`src/rtl/module_guess_game.sv`:
```
// Number-guessing game: capture a secret on Load, compare guesses on Enter,
// show |secret - guess| in hex on a multiplexed seven-segment display.
module module_guess_game #(
    parameter int unsigned WIDTH       = 8,
    parameter int unsigned NUM_DIGITS  = 4,
    parameter int unsigned MAX_TRIES   = 5,
    parameter int unsigned REFRESH_DIV = 50000
) (
    input  logic                             Clock,
    input  logic                             Reset,
    input  logic [WIDTH-1:0]                 Input_R,
    input  logic [WIDTH-1:0]                 Input_D,
    input  logic                             Load,
    input  logic                             Enter,
    output logic [2:0]                       LEDs,
    output logic [NUM_DIGITS-1:0]            Display,
    output logic [7:0]                       Segments,
    output logic [$clog2(MAX_TRIES+1)-1:0]   Tries,
    output logic                             Playing,
    output logic                             Locked
);

    localparam int TRIES_W    = $clog2(MAX_TRIES + 1);
    localparam int HEX_DIGITS = (WIDTH + 3) / 4;
    localparam int CNT_W      = (REFRESH_DIV > 1) ? $clog2(REFRESH_DIV) : 1;
    localparam int DIG_W      = (NUM_DIGITS > 1) ? $clog2(NUM_DIGITS) : 1;

    typedef enum logic [1:0] {StIdle, StPlay, StWin, StLock} state_e;

    state_e             state_q, state_d;
    logic [WIDTH-1:0]   secret_q, secret_d;
    logic [WIDTH-1:0]   mag_q, mag_d;
    logic               neg_q, neg_d;
    logic [TRIES_W-1:0] tries_q, tries_d;
    logic [2:0]         leds_q, leds_d;
    logic               load_q, enter_q;
    logic [CNT_W-1:0]   refresh_q;
    logic [DIG_W-1:0]   digit_q;

    logic               load_rise, enter_rise;
    logic [WIDTH:0]     diff;
    logic [TRIES_W-1:0] tries_inc;
    logic [HEX_DIGITS*4-1:0] mag_ext;
    logic [3:0]         nibble;

    assign load_rise  = Load & ~load_q;
    assign enter_rise = Enter & ~enter_q;
    // One extra bit so the sign of secret - guess is never lost.
    assign diff       = {1'b0, secret_q} - {1'b0, Input_D};
    assign tries_inc  = tries_q + TRIES_W'(1);

    function automatic logic [7:0] hex_glyph(input logic [3:0] v);
        case (v)
            4'h0: hex_glyph = 8'hC0;
            4'h1: hex_glyph = 8'hF9;
            4'h2: hex_glyph = 8'hA4;
            4'h3: hex_glyph = 8'hB0;
            4'h4: hex_glyph = 8'h99;
            4'h5: hex_glyph = 8'h92;
            4'h6: hex_glyph = 8'h82;
            4'h7: hex_glyph = 8'hF8;
            4'h8: hex_glyph = 8'h80;
            4'h9: hex_glyph = 8'h90;
            4'hA: hex_glyph = 8'h88;
            4'hB: hex_glyph = 8'h83;
            4'hC: hex_glyph = 8'hC6;
            4'hD: hex_glyph = 8'hA1;
            4'hE: hex_glyph = 8'h86;
            default: hex_glyph = 8'h8E;
        endcase
    endfunction

    // Game state and datapath registers; edge registers reset high so held inputs don't fire.
    always_ff @(posedge Clock or posedge Reset) begin
        if (Reset) begin
            state_q  <= StIdle;
            secret_q <= '0;
            mag_q    <= '0;
            neg_q    <= 1'b0;
            tries_q  <= '0;
            leds_q   <= 3'b000;
            load_q   <= 1'b1;
            enter_q  <= 1'b1;
        end else begin
            state_q  <= state_d;
            secret_q <= secret_d;
            mag_q    <= mag_d;
            neg_q    <= neg_d;
            tries_q  <= tries_d;
            leds_q   <= leds_d;
            load_q   <= Load;
            enter_q  <= Enter;
        end
    end

    // Next-state logic: Load wins over a simultaneous Enter; LOCK only exits on Reset.
    always_comb begin
        state_d  = state_q;
        secret_d = secret_q;
        mag_d    = mag_q;
        neg_d    = neg_q;
        tries_d  = tries_q;
        leds_d   = leds_q;
        unique case (state_q)
            StLock: begin
                leds_d = 3'b100;
            end
            default: begin
                if (load_rise) begin
                    secret_d = Input_R;
                    tries_d  = '0;
                    mag_d    = '0;
                    neg_d    = 1'b0;
                    leds_d   = 3'b000;
                    state_d  = StPlay;
                end else if (enter_rise && state_q == StPlay) begin
                    tries_d = tries_inc;
                    neg_d   = diff[WIDTH];
                    mag_d   = diff[WIDTH] ? (~diff[WIDTH-1:0] + WIDTH'(1)) : diff[WIDTH-1:0];
                    if (diff == '0) begin
                        leds_d  = 3'b001;
                        state_d = StWin;
                    end else begin
                        leds_d = diff[WIDTH] ? 3'b100 : 3'b010;
                        if (tries_inc == TRIES_W'(MAX_TRIES)) begin
                            leds_d  = 3'b100;
                            state_d = StLock;
                        end
                    end
                end
            end
        endcase
    end

    // Digit scan: refresh counter divides the clock, digit index advances on each wrap.
    always_ff @(posedge Clock or posedge Reset) begin
        if (Reset) begin
            refresh_q <= '0;
            digit_q   <= '0;
        end else if (refresh_q == CNT_W'(REFRESH_DIV - 1)) begin
            refresh_q <= '0;
            digit_q   <= (digit_q == DIG_W'(NUM_DIGITS - 1)) ? '0 : digit_q + DIG_W'(1);
        end else begin
            refresh_q <= refresh_q + CNT_W'(1);
        end
    end

    // Display drive: blank in IDLE, dash in LOCK, hex of Mag otherwise with sign on digit 0.
    always_comb begin
        Display  = '1;
        Segments = 8'hFF;
        mag_ext  = '0;
        mag_ext[WIDTH-1:0] = mag_q;
        nibble   = '0;
        for (int k = 0; k < HEX_DIGITS; k++) begin
            if (digit_q == DIG_W'(k)) nibble = mag_ext[4*k +: 4];
        end
        if (state_q != StIdle) begin
            Display[digit_q] = 1'b0;
            if (state_q == StLock) begin
                Segments = 8'hBF;
            end else if (int'(digit_q) < HEX_DIGITS) begin
                Segments = hex_glyph(nibble);
                if (digit_q == '0 && neg_q) Segments[7] = 1'b0;
            end
        end
    end

    assign LEDs    = (state_q == StLock) ? 3'b100 : leds_q;
    assign Tries   = tries_q;
    assign Playing = (state_q == StPlay);
    assign Locked  = (state_q == StLock);

endmodule
```
`config.mk`:
```
export PLATFORM = asap7
export DESIGN_NAME = module_guess_game
export DESIGN_NICKNAME = d
export VERILOG_FILES = /design/src/rtl/module_guess_game.sv
export SDC_FILE = /design/constraint.sdc
export NUM_CORES = 1
export LEC_CHECK = 0
export BUFFER_PORTS_ARGS = -buffer_cell BUFx2_ASAP7_75t_R
export CORE_ASPECT_RATIO = 1.5
export CORE_UTILIZATION = 35
export CORNER = BC
export CTS_CLUSTER_DIAMETER = 10
export DETAILED_ROUTE_END_ITERATION = 6
export HOLD_SLACK_MARGIN = 6.0
export PLACE_DENSITY = 0.61
export SLEW_MARGIN = 20
export SYNTH_ARGS = -nofsm -noshare
export SYNTH_HDL_FRONTEND = slang
export SYNTH_SLANG_ARGS = --single-unit
```
`constraint.sdc`:
```
# times in ps, capacitances in fF
create_clock -name Clock -period 303 [get_ports Clock]
set_clock_uncertainty 20 [all_clocks]
set_input_delay 60.6 -clock Clock [delete_from_list [all_inputs] [get_ports Clock]]
set_output_delay 60.6 -clock Clock [all_outputs]
set_load 3 [all_outputs]
```
==> summary.md, run 1 <==
| Metric | Value |
|---|---|
| Status | finished, violations left |
| Failing checks | negative setup slack |
| Critical-path top delay cell | DFFASRHQNx1 |
| Fin. max-slew vios | 0 |
| Fmax achieved | 3.10 GHz |
| Post-layout util | 44.8% |
| Post-DP HPWL | 665 µm |
| Final hold violations | 0 |
| Total global-route track usage | 5.87% |
| Crit Path Class | reg2out |
| Relative max-transition margin | 70.1% |
| Crit path max fanout | 7 |
| Non-Filler Instances | 525 |
| #FFs+latches synth | 45 |
| Max_cap viols | 0 |
| Die Height | 15.9 µm |
| Pwr Total | 0.00112 W |
| Final Setup Violations | 7 |
| Worst Path Arrival | 242 ps |
| P per Cell Area | 19600 nW/µm² |
| Clock Sink Count | 45 |
| Fillers | 687 |
| Setup TNS | -103 ps |
| Final worst slack | -20.0 ps |
| Synth Warn # | 1 |
| Worst path max stage delay | 52 ps |
| Crit-path cells | BUFx6f -> NAND2x1 -> OA211x2 -> INVx2 -> AND3x4 -> AO21x1 -> MAJx2 -> BUFx6f |
| Top Ports | 40 |
| Vias in the first global route | 3059 |
| Worst setup EP type | output port |
| Post-Place Cells | 491 |
| Layout overhead on the synthesized area | 26.5% |
| Clock Tree Buf Depth | 2 |
| WL final | 827 µm |
| Asr flop ratio synth | 100% |
| Starting DRT DRC Count | 89 |
| Crit share post-route | 107% |
| Synth cell types | 37 |
| Nets | 443 |
| Hold Crit Class | in2async |
| Full die area | 179 µm² |
| Syn Area/Cell | 0.148 µm² |
| Leak | 31.6 nW |
| Worst VDD drop | 4710 µV |
| Global-route wire length before repair | 1.34 mm |
| Largest net degree at the start of global routing | 18 |
| Clk Latency, worst-skew pair | 45 ps |
| Min Tclk post-route | 323 ps |
| Root Buffer | BUFx4 |
| Core Region | 127 µm² |
| GRT overflow | 0 |
| Post-synthesis sequential area ratio | 37.9% |
| Initial core utilization | 35.4% |
| R2R setup slack | 27 ps |
| Mapped Area | 45.1 µm² |
| GPL Wtd Cong | 0.522 |
| Most frequent cells in the layout | DFFASRHQNx1 (45), TIEHIx1 (45), BUFx2 (43) |
| CTS Buf Count | 5 |
| Via density | 6.01 |
| H-tree Lvls | 2 |
| RSZ-0062 raised after global routing | true |
| Ant. Diodes | 0 |
| Post-route ant nets | 0 |
| Die X | 11.3 µm |
| Required time of the critical path | 222 ps |
| TritonCTS clock tree | done |
| DRC errors left | 0 |
| Clock-pin slew on the worst setup and hold paths | 22 ps |
| Pre-CTS WS | 5.04 ps |
| Most frequent CP cell | BUFx6f |
| Count of port buffers added during placement | 39 |
| Num rows | 51 |
| Share of layout cells above drive strength 1 | 45.2% |
| Critical path launch point type | flop |
| Least-Margin Pin Slew | 95.5 ps |
| Cells after Synth | 304 |
| Wire length per cell | 1.58 µm |
| DRT Pass-1 Iters | 3 |
| DR vias | 3156 |
| Synth Flop Type | DFFASRHQNx1 |
-- critical path: cells and delay by family (launching register included) --
kind / cells / cell delay, ps
flops: 1 / 52
compound gates: 2 / 47
buf+inv: 3 / 44
simple gates: 2 / 30
fa+ha+maj: 1 / 21
-- power breakdown --
group	leakage, nW	switching, W	internal, W
clock network	0.627	0.0000865	0.0000487
logic	26.0	0.000320	0.000384
registers	4.98	0.0000466	0.000234
total	31.6	0.000453	0.000667
-- sequential cells by signal, summed over array words and instances (netlist names) --
register	count
enter_q	1
digit_q	2
leds_q	3
neg_q	1
load_q	1
secret_q	8
Tries	3
state_q	2
refresh_q	16
mag_ext	8
-- path summary, 6_finish.rpt --
path,start,endpoint,cells after the start
hold / removal,Reset,secret_q[2]$_DFFE_PP0P_,2
min in group Clock,Enter,enter_q$_DFF_PP1_,3
setup / recovery,digit_q[0]$_DFFE_PP0P_,Segments[6],8
max in group asynchronous,Reset,enter_q$_DFF_PP1_,3
hold reg to reg,neg_q$_DFFE_PP0P_,neg_q$_DFFE_PP0P_,1
setup reg to reg,refresh_q[0]$_DFF_PP0_,refresh_q[15]$_DFF_PP0_,6
-- cells in the mapped netlist, drive strengths merged (5+ instances only) --
cell / number / area [µm²]
NAND2: 23 / 2.01
OR2: 13 / 1.14
AND3: 10 / 0.875
OR3: 17 / 1.59
AND2: 22 / 1.92
BUF: 9 / 0.729
AOI211: 5 / 0.875
OR5: 5 / 0.583
AO32: 6 / 0.700
XOR2: 13 / 2.08
OA211: 8 / 0.933
OA21: 13 / 1.33
DFFASRHQN: 45 / 17.1
INV: 23 / 1.01
OAI22: 6 / 0.875
XNOR2: 17 / 2.74
OAI21: 10 / 1.17
AO211: 5 / 1.17
AO21: 13 / 1.14
NOR2: 14 / 1.22
-- cell families (layout without fill, tap and decap cells) --
group | after synthesis | in the layout | share of synthesized area, %
other | 1 | 45 | 0.0971
buffers and inverters | 32 | 107 | 3.85
adder cells (fa/ha/maj) | 5 | 5 | 1.62
flip-flops | 45 | 45 | 37.9
AND/OR/NAND/NOR | 112 | 112 | 23.1
XOR/XNOR | 30 | 30 | 10.7
AO/OA/AOI/OAI | 79 | 79 | 22.8
-- repair_timing --
action                                  CTS  global route
hold buffers                              3             8
pin swaps                                12             9
gates cloned                              0             0
endpoints found under the setup margin    7             8
gates resized for setup                  18             2
setup buffers                            11             4
endpoints found under the hold margin     2             8
-- cell type report --
cell class	instances	area (µm²)	share of cell area, %
clock inverter	3	0.525	0.921
multi-input combinational	226	26.6	46.6
inverter	23	1.06	1.87
timing repair buffer	76	6.31	11.1
sequential	45	17.1	29.9
tie	45	1.97	3.45
tap	102	2.97	5.22
clock buffer	5	0.510	0.895
-- per-stage QoR --
stage / hold WS [ps] / instance area, µm²
after floorplan: 16.2 / 47.0
after global routing: 15.4 / 57.0
after global placement: 17.9 / 53.0
after CTS: 6.49 / 55.9
after detailed placement: 18.6 / 53.0
final: 14.0 / 57.0
-- per-layer routing --
metal	vias up	GRT usage (%)	wire length [µm]	share of wire, %
M2	1764	10.8	285	34
M1	1260	-	-	-
M5	0	1.77	21	2.5
M7	-	0	0	0
M4	23	1.90	47	5.7
M3	109	13.7	472	57
M6	0	0	0	0
Power figures use the tool's default switching activity.
==> inputs of run 2 (changes only) <==
- GPL_TIMING_DRIVEN: not set -> 0
==> summary.md, run 2 (synthesis gave the netlist of run 1 again) <==
| Metric | Value |
|---|---|
| Crit Path Class | reg2out (unchanged) |
| Clock-pin slew on the worst setup and hold paths | 22 ps (about the same) |
| CTS Buf Count | 5 (unchanged) |
| Share of layout cells above drive strength 1 | 43.3% (was 45.2%) |
| GPL Wtd Cong | 0.546 (was 0.522) |
| Ant. Diodes | 0 (unchanged) |
| Final worst slack | -14.1 ps (was -20.0 ps) |
| Largest net degree at the start of global routing | 46 (was 18) |
| Post-route cell area | 55.4 µm² (was 57.0 µm²) |
| Setup TNS | -74.6 ps (was -103 ps) |
| Clock Sink Count | 45 (unchanged) |
| R2R setup slack | 9 ps (was 27 ps) |
| Leak | 30.0 nW (was 31.6 nW) |
| Nets | 426 (was 443) |
| Crit path max fanout | 5 (was 7) |
| Psw | 0.000444 W (was 0.000453 W) |
| Wire length per cell | 1.58 µm (about the same) |
| Clk Latency, worst-skew pair | 44 ps (was 45 ps) |
| Fillers | 698 (was 687) |
| Full die area | 179 µm² (unchanged) |
| Relative max-transition margin | 51.5% (was 70.1%) |
| Top Ports | 40 (unchanged) |
| Hold Slack | 8.23 ps (was 14.0 ps) |
| Starting DRT DRC Count | 49 (was 89) |
| Fin. max-slew vios | 0 (unchanged) |
| Die X | 11.3 µm (unchanged) |
| Worst VDD drop | 4080 µV (was 4710 µV) |
| Largest register by flop count | refresh_q (unchanged) |
| DRC errors left | 0 (unchanged) |
| Multi-input combinational cell area | 26.6 µm² (unchanged) |
| H-tree Lvls | 2 (unchanged) |
| Switching Fraction | 40.8% (was 40.4%) |
| Max_cap viols | 0 (unchanged) |
| Clock Tree Buf Depth | 2 (unchanged) |
| Die Height | 15.9 µm (unchanged) |
| Status | finished, violations left (unchanged) |
| Final Setup Violations | 7 (unchanged) |
| Hold Path Stages | 2 |
| Worst Path Arrival | 237 ps (was 242 ps) |
| Post-DP Area | 52.8 µm² (was 53.0 µm²) |
| Count of port buffers added during placement | 39 (unchanged) |
| Final hold violations | 0 (unchanged) |
| Core Region | 127 µm² (unchanged) |
| Reg area | 17.1 µm² (unchanged) |
| Global-route wire length before repair | 1.33 mm (was 1.34 mm) |
| Worst setup EP type | output port (unchanged) |
| Hold Crit Class | in2reg (was in2async) |
| Fmax achieved | 3.15 GHz (was 3.10 GHz) |
| Via density | 5.93 (was 6.01) |
| Clk pwr share | 12.2% (was 12.1%) |
| Critical path launch point type | flop (unchanged) |
| TritonCTS clock tree | done (unchanged) |
| WL final | 802 µm (was 827 µm) |
| Post-layout util | 43.6% (was 44.8%) |
| Initial core utilization | 35.4% (unchanged) |
| Post-DP HPWL | 637 µm (was 665 µm) |
| DR vias | 3010 (was 3156) |
| Most frequent cells in the layout | DFFASRHQNx1 (45), TIEHIx1 (45), BUFx2 (44) (was DFFASRHQNx1 (45), TIEHIx1 (45), BUFx2 (43)) |
| Root Buffer | BUFx4 (unchanged) |
| Comb power frac | 62.1% (was 62.9%) |
| GRT overflow | 0 (unchanged) |
| Total global-route track usage | 5.77% (was 5.87%) |
| Non-Filler Instances | 508 (was 525) |
| Failing checks | negative setup slack (unchanged) |
| Share of power burned in registers | 25.7% (was 25.0%) |
| Num rows | 51 (unchanged) |
| Layout overhead on the synthesized area | 23.0% (was 26.5%) |
| DRT Pass-1 Iters | 3 (unchanged) |
| FF-to-FF path depth | 8 (was 6) |
| Post-Place Cells | 489 (was 491) |
| Internal cell power | 0.000643 W (was 0.000667 W) |
| Required time of the critical path | 222 ps (about the same) |
| P per Cell Area | 19600 nW/µm² (about the same) |
| Min Tclk post-route | 317 ps (was 323 ps) |
| Post-route ant nets | 0 (unchanged) |
| RSZ-0062 raised after global routing | true (unchanged) |
| Largest register FFs | 16 (unchanged) |
| Crit share post-route | 105% (was 107%) |
| Vias in the first global route | 2913 (was 3059) |
| Least-Margin Pin Slew | 155 ps (was 95.5 ps) |
## run 2: metal layers
layer  share of wire [%]  wire, µm  track usage, %  vias up
M7                     0         0               0        -
M6                     0         0               0        0
M5                   2.5        20            1.49        0
M4                   5.1        41            1.60       19
M3                    57       458            13.4       81
M2                    35       282            11.1     1685
M1                     -         -               -     1225
## run 2: what timing repair did
item,4_1_cts,5_1_grt
setup endpoints to repair,8,8
pin swaps,9,2
hold endpoints to repair,2,0
setup buffers,7,1
hold buffers,3,0
cloned,1,0
resized for setup,18,1
## run 2: stage by stage
step                      worst slack, ps  power (W)
after global routing                -22.3    0.00113
after global placement              -3.46   0.000904
after floorplan                      27.8   0.000806
after CTS                           -15.6    0.00109
final                               -14.1    0.00109
after detailed placement            -3.87   0.000908
## run 2: area by class of cell
type                       instances  area share [%]
inverter                          23            2.00
sequential                        45            30.8
buffer                             8            1.34
clock inverter                     3           0.947
multi-input combinational        226            48.0
tie                               45            3.55
timing repair buffer              51            7.13
clock buffer                       5           0.921
tap                              102            5.37
## run 2: critical path, stage by stage, from the launching register on
cell and delay, ps:
DFFASRHQNx1 48, BUFx6f 20, NAND2x1 11, OA211x2 28, INVx2 8, AND3x4 22
AO21x1 18, MAJx2 23, BUFx6f 13
## run 2: power groups by stage
stage,Clock [W],Sequential [W],Combinational [W]
global placement,0,0.000284,0.000620
finish,0.000133,0.000280,0.000675
detailed placement,0,0.000285,0.000623
global route,0.000142,0.000283,0.000706
floorplan,0,0.000280,0.000526
CTS,0.000137,0.000281,0.000676
## run 2: final timing paths
path	startpoint	to
setup / recovery	digit_q[0]$_DFFE_PP0P_	Segments[6]
hold / removal	Input_R[5]	secret_q[5]$_DFFE_PP0P_
setup reg to reg	secret_q[1]$_DFFE_PP0P_	leds_q[2]$_DFFE_PP0P_
hold reg to reg	neg_q$_DFFE_PP0P_	neg_q$_DFFE_PP0P_
max in group asynchronous	Reset	enter_q$_DFF_PP1_
min in group asynchronous	Reset	refresh_q[1]$_DFF_PP0_
==> inputs of run 3 (changes only) <==
--- a/config.mk
+++ b/config.mk
@@ -7,3 +7,3 @@
 export LEC_CHECK = 0
-export BUFFER_PORTS_ARGS = -buffer_cell BUFx2_ASAP7_75t_R
+export BUFFER_PORTS_ARGS = -buffer_cell BUFx4_ASAP7_75t_R
 export CORE_ASPECT_RATIO = 1.5
==> constraint.sdc (replaced) <==
# times in ps, capacitances in fF
create_clock -name Clock -period 303 [get_ports Clock]
set_clock_uncertainty 20 [all_clocks]
set_input_delay 0 -clock Clock [delete_from_list [all_inputs] [get_ports Clock]]
set_output_delay 0 -clock Clock [all_outputs]
set_load 3 [all_outputs]
==> summary.md, run 3 (synthesis gave the netlist of run 1 again) <==
| Metric | Value |
|---|---|
| Final worst slack | 9.34 ps (was -14.1 ps) |
| Crit path max fanout | 5 (unchanged) |
| Worst Path Arrival | 315 ps (was 237 ps) |
| Post-cts resize count | 0 (was 18) |
| TritonCTS clock tree | done (unchanged) |
| Die X | 11.3 µm (unchanged) |
| Full die area | 179 µm² (unchanged) |
| Clock Tree Buf Depth | 2 (unchanged) |
| Hold Slack | 7.70 ps (was 8.23 ps) |
| Fmax achieved | 3.41 GHz (was 3.15 GHz) |
| Share of layout cells above drive strength 1 | 49.9% (was 43.3%) |
| CTS Buf Count | 5 (unchanged) |
| Leak | 33.0 nW (was 30.0 nW) |
| Wire length per cell | 1.49 µm (was 1.58 µm) |
| Die Height | 15.9 µm (unchanged) |
| Max_cap viols | 0 (unchanged) |
| Largest net degree at the start of global routing | 44 (was 46) |
| Crit Path Class | reg2reg (was reg2out) |
| Worst setup EP type | flop (was output port) |
| Critical R2R Capture | leds_q[2]$_DFFE_PP0P_ (unchanged) |
| Hold Crit Class | in2reg (unchanged) |
| Largest register FFs | 16 (unchanged) |
| Clock-pin slew on the worst setup and hold paths | 22 ps (about the same) |
| Largest register by flop count | refresh_q (unchanged) |
| Setup crit start | secret_q[0]$_DFFE_PP0P_ (was digit_q[0]$_DFFE_PP0P_) |
| Pre-CTS WS | 8.88 ps (was -3.87 ps) |
| Relative max-transition margin | 56.9% (was 51.5%) |
| Worst VDD drop | 4930 µV (was 4080 µV) |
| Status | complete, no violations (was finished, violations left) |
| Count of port buffers added during placement | 39 (unchanged) |
| P per Cell Area | 18300 nW/µm² (was 19600 nW/µm²) |
| Top Ports | 40 (unchanged) |
| Num rows | 51 (unchanged) |
| Post-DP HPWL | 641 µm (was 637 µm) |
| Commonest non-fill, non-tap cell in the layout | BUFx2 |
| GRT overflow | 0 (unchanged) |
| Ant. Diodes | 0 (unchanged) |
| Core Region | 127 µm² (unchanged) |
| Nets | 489 (was 426) |
| Initial core utilization | 35.4% (unchanged) |
| DRT Pass-1 Iters | 4 (was 3) |
| Hold path startpoint | Input_D[2] (was Input_R[5]) |
| Final Setup Violations | 0 (was 7) |
| Least-Margin Pin Slew | 138 ps (was 155 ps) |
| Most frequent cells in the layout | BUFx2 (81), DFFASRHQNx1 (45), TIEHIx1 (45) (was DFFASRHQNx1 (45), TIEHIx1 (45), BUFx2 (44)) |
| DRC errors left | 0 (unchanged) |
| Final hold violations | 0 (unchanged) |
| Crit share post-route | 96.9% (was 105%) |
| H-tree Lvls | 2 (unchanged) |
| Pwr Total | 0.00111 W (was 0.00109 W) |
| Reg2reg start | secret_q[0]$_DFFE_PP0P_ (was secret_q[1]$_DFFE_PP0P_) |
| Root Buffer | BUFx4 (unchanged) |
| WL final | 851 µm (was 802 µm) |
| Global-route wire length before repair | 1.42 mm (was 1.33 mm) |
| GPL Wtd Cong | 0.535 (was 0.546) |
| Total global-route track usage | 6.12% (was 5.77%) |
| Fin. max-slew vios | 0 (unchanged) |
| RSZ-0062 raised after global routing | false (was true) |
| Vias in the first global route | 3249 (was 2913) |
| Setup TNS | 0 ps (was -74.6 ps) |
| Hold Path Stages | 6 (was 2) |
| Starting DRT DRC Count | 61 (was 49) |
| Critical path launch point type | flop (unchanged) |
| Required time of the critical path | 324 ps (was 222 ps) |
| Layout overhead on the synthesized area | 34.0% (was 23.0%) |
| Min Tclk post-route | 294 ps (was 317 ps) |
| Via density | 5.80 (was 5.93) |
| Clk Latency, worst-skew pair | 44 ps (about the same) |
| R2R setup slack | 9 ps (about the same) |
| FF-to-FF path depth | 8 (unchanged) |
| Clock Sink Count | 45 (unchanged) |
| Hold Path Sink | mag_ext[2]$_DFFE_PP0P_ (was secret_q[5]$_DFFE_PP0P_) |
| DR vias | 3313 (was 3010) |
| Post-route ant nets | 0 (unchanged) |
run 3: cell count changes in the layout (fill, tap and decap cells not counted), sizes merged:
cell,previous run,this run
BUF,64,127
run 3: final cells by class:
class | instances | area (µm²)
tap | 102 | 2.97
multi-input combinational | 226 | 26.2
fill | 685 | 66.7
timing repair buffer | 113 | 9.39
tie | 45 | 1.97
buffer | 9 | 0.729
clock buffer | 5 | 0.510
sequential | 45 | 17.1
clock inverter | 3 | 0.525
inverter | 23 | 1.02
run 3: how the worst max path moves through the flow:
stage | end | slack [ps] | cells past startpoint
2_1_floorplan | refresh_q[15]$_DFF_PP0_ | 28 | 6
3_3_place_gp | leds_q[2]$_DFFE_PP0P_ | 11 | 8
3_5_place_dp | leds_q[1]$_DFFE_PP0P_ | 9 | 8
4_1_cts | leds_q[2]$_DFFE_PP0P_ | 6 | 8
5_1_grt | Segments[0] | 0.8 | 8
6_report | leds_q[2]$_DFFE_PP0P_ | 9 | 8
run 3: metal layers:
layer | vias to the layer above | global-route usage (%) | wire length (µm)
M6 | 0 | 0 | 0
M2 | 1859 | 11.3 | 303
M5 | 0 | 1.84 | 25
M1 | 1352 | - | -
M3 | 81 | 14.4 | 481
M7 | - | 0 | 0
M4 | 21 | 1.81 | 41
run 3: timing repair:
action                                  in CTS  in global routing
hold buffers                                73                  0
endpoints found under the hold margin       72                  0
setup buffers                                0                  1
endpoints found under the setup margin       0                  2
run 3: critical path, cell delays in order (launching register included):
cell and delay, ps:
DFFASRHQNx1 56, NAND2x1 19, FAx1 23, MAJx2 27, OA211x2 28, OR2x2 23
XNOR2x1 20, OR5x1 44, AO32x1 27
run 3: where the power goes:
part | internal [W] | total [W] | switching (W)
Sequential | 0.000234 | 0.000278 | 0.0000440
Combinational | 0.000380 | 0.000693 | 0.000312
Clock | 0.0000487 | 0.000135 | 0.0000863
Total | 0.000662 | 0.00111 | 0.000443
run 3: stage by stage:
| step | instance area, µm² | cells | utilization, % |
|---|---|---|---|
| detailed placement | 54.0 | 489 | 42.4 |
| CTS | 60.3 | 570 | 47.4 |
| finish | 60.4 | 571 | 47.5 |
| global route | 60.4 | 571 | 47.5 |
| global placement | 53.9 | 489 | 42.4 |
| floorplan | 47.0 | 348 | - |
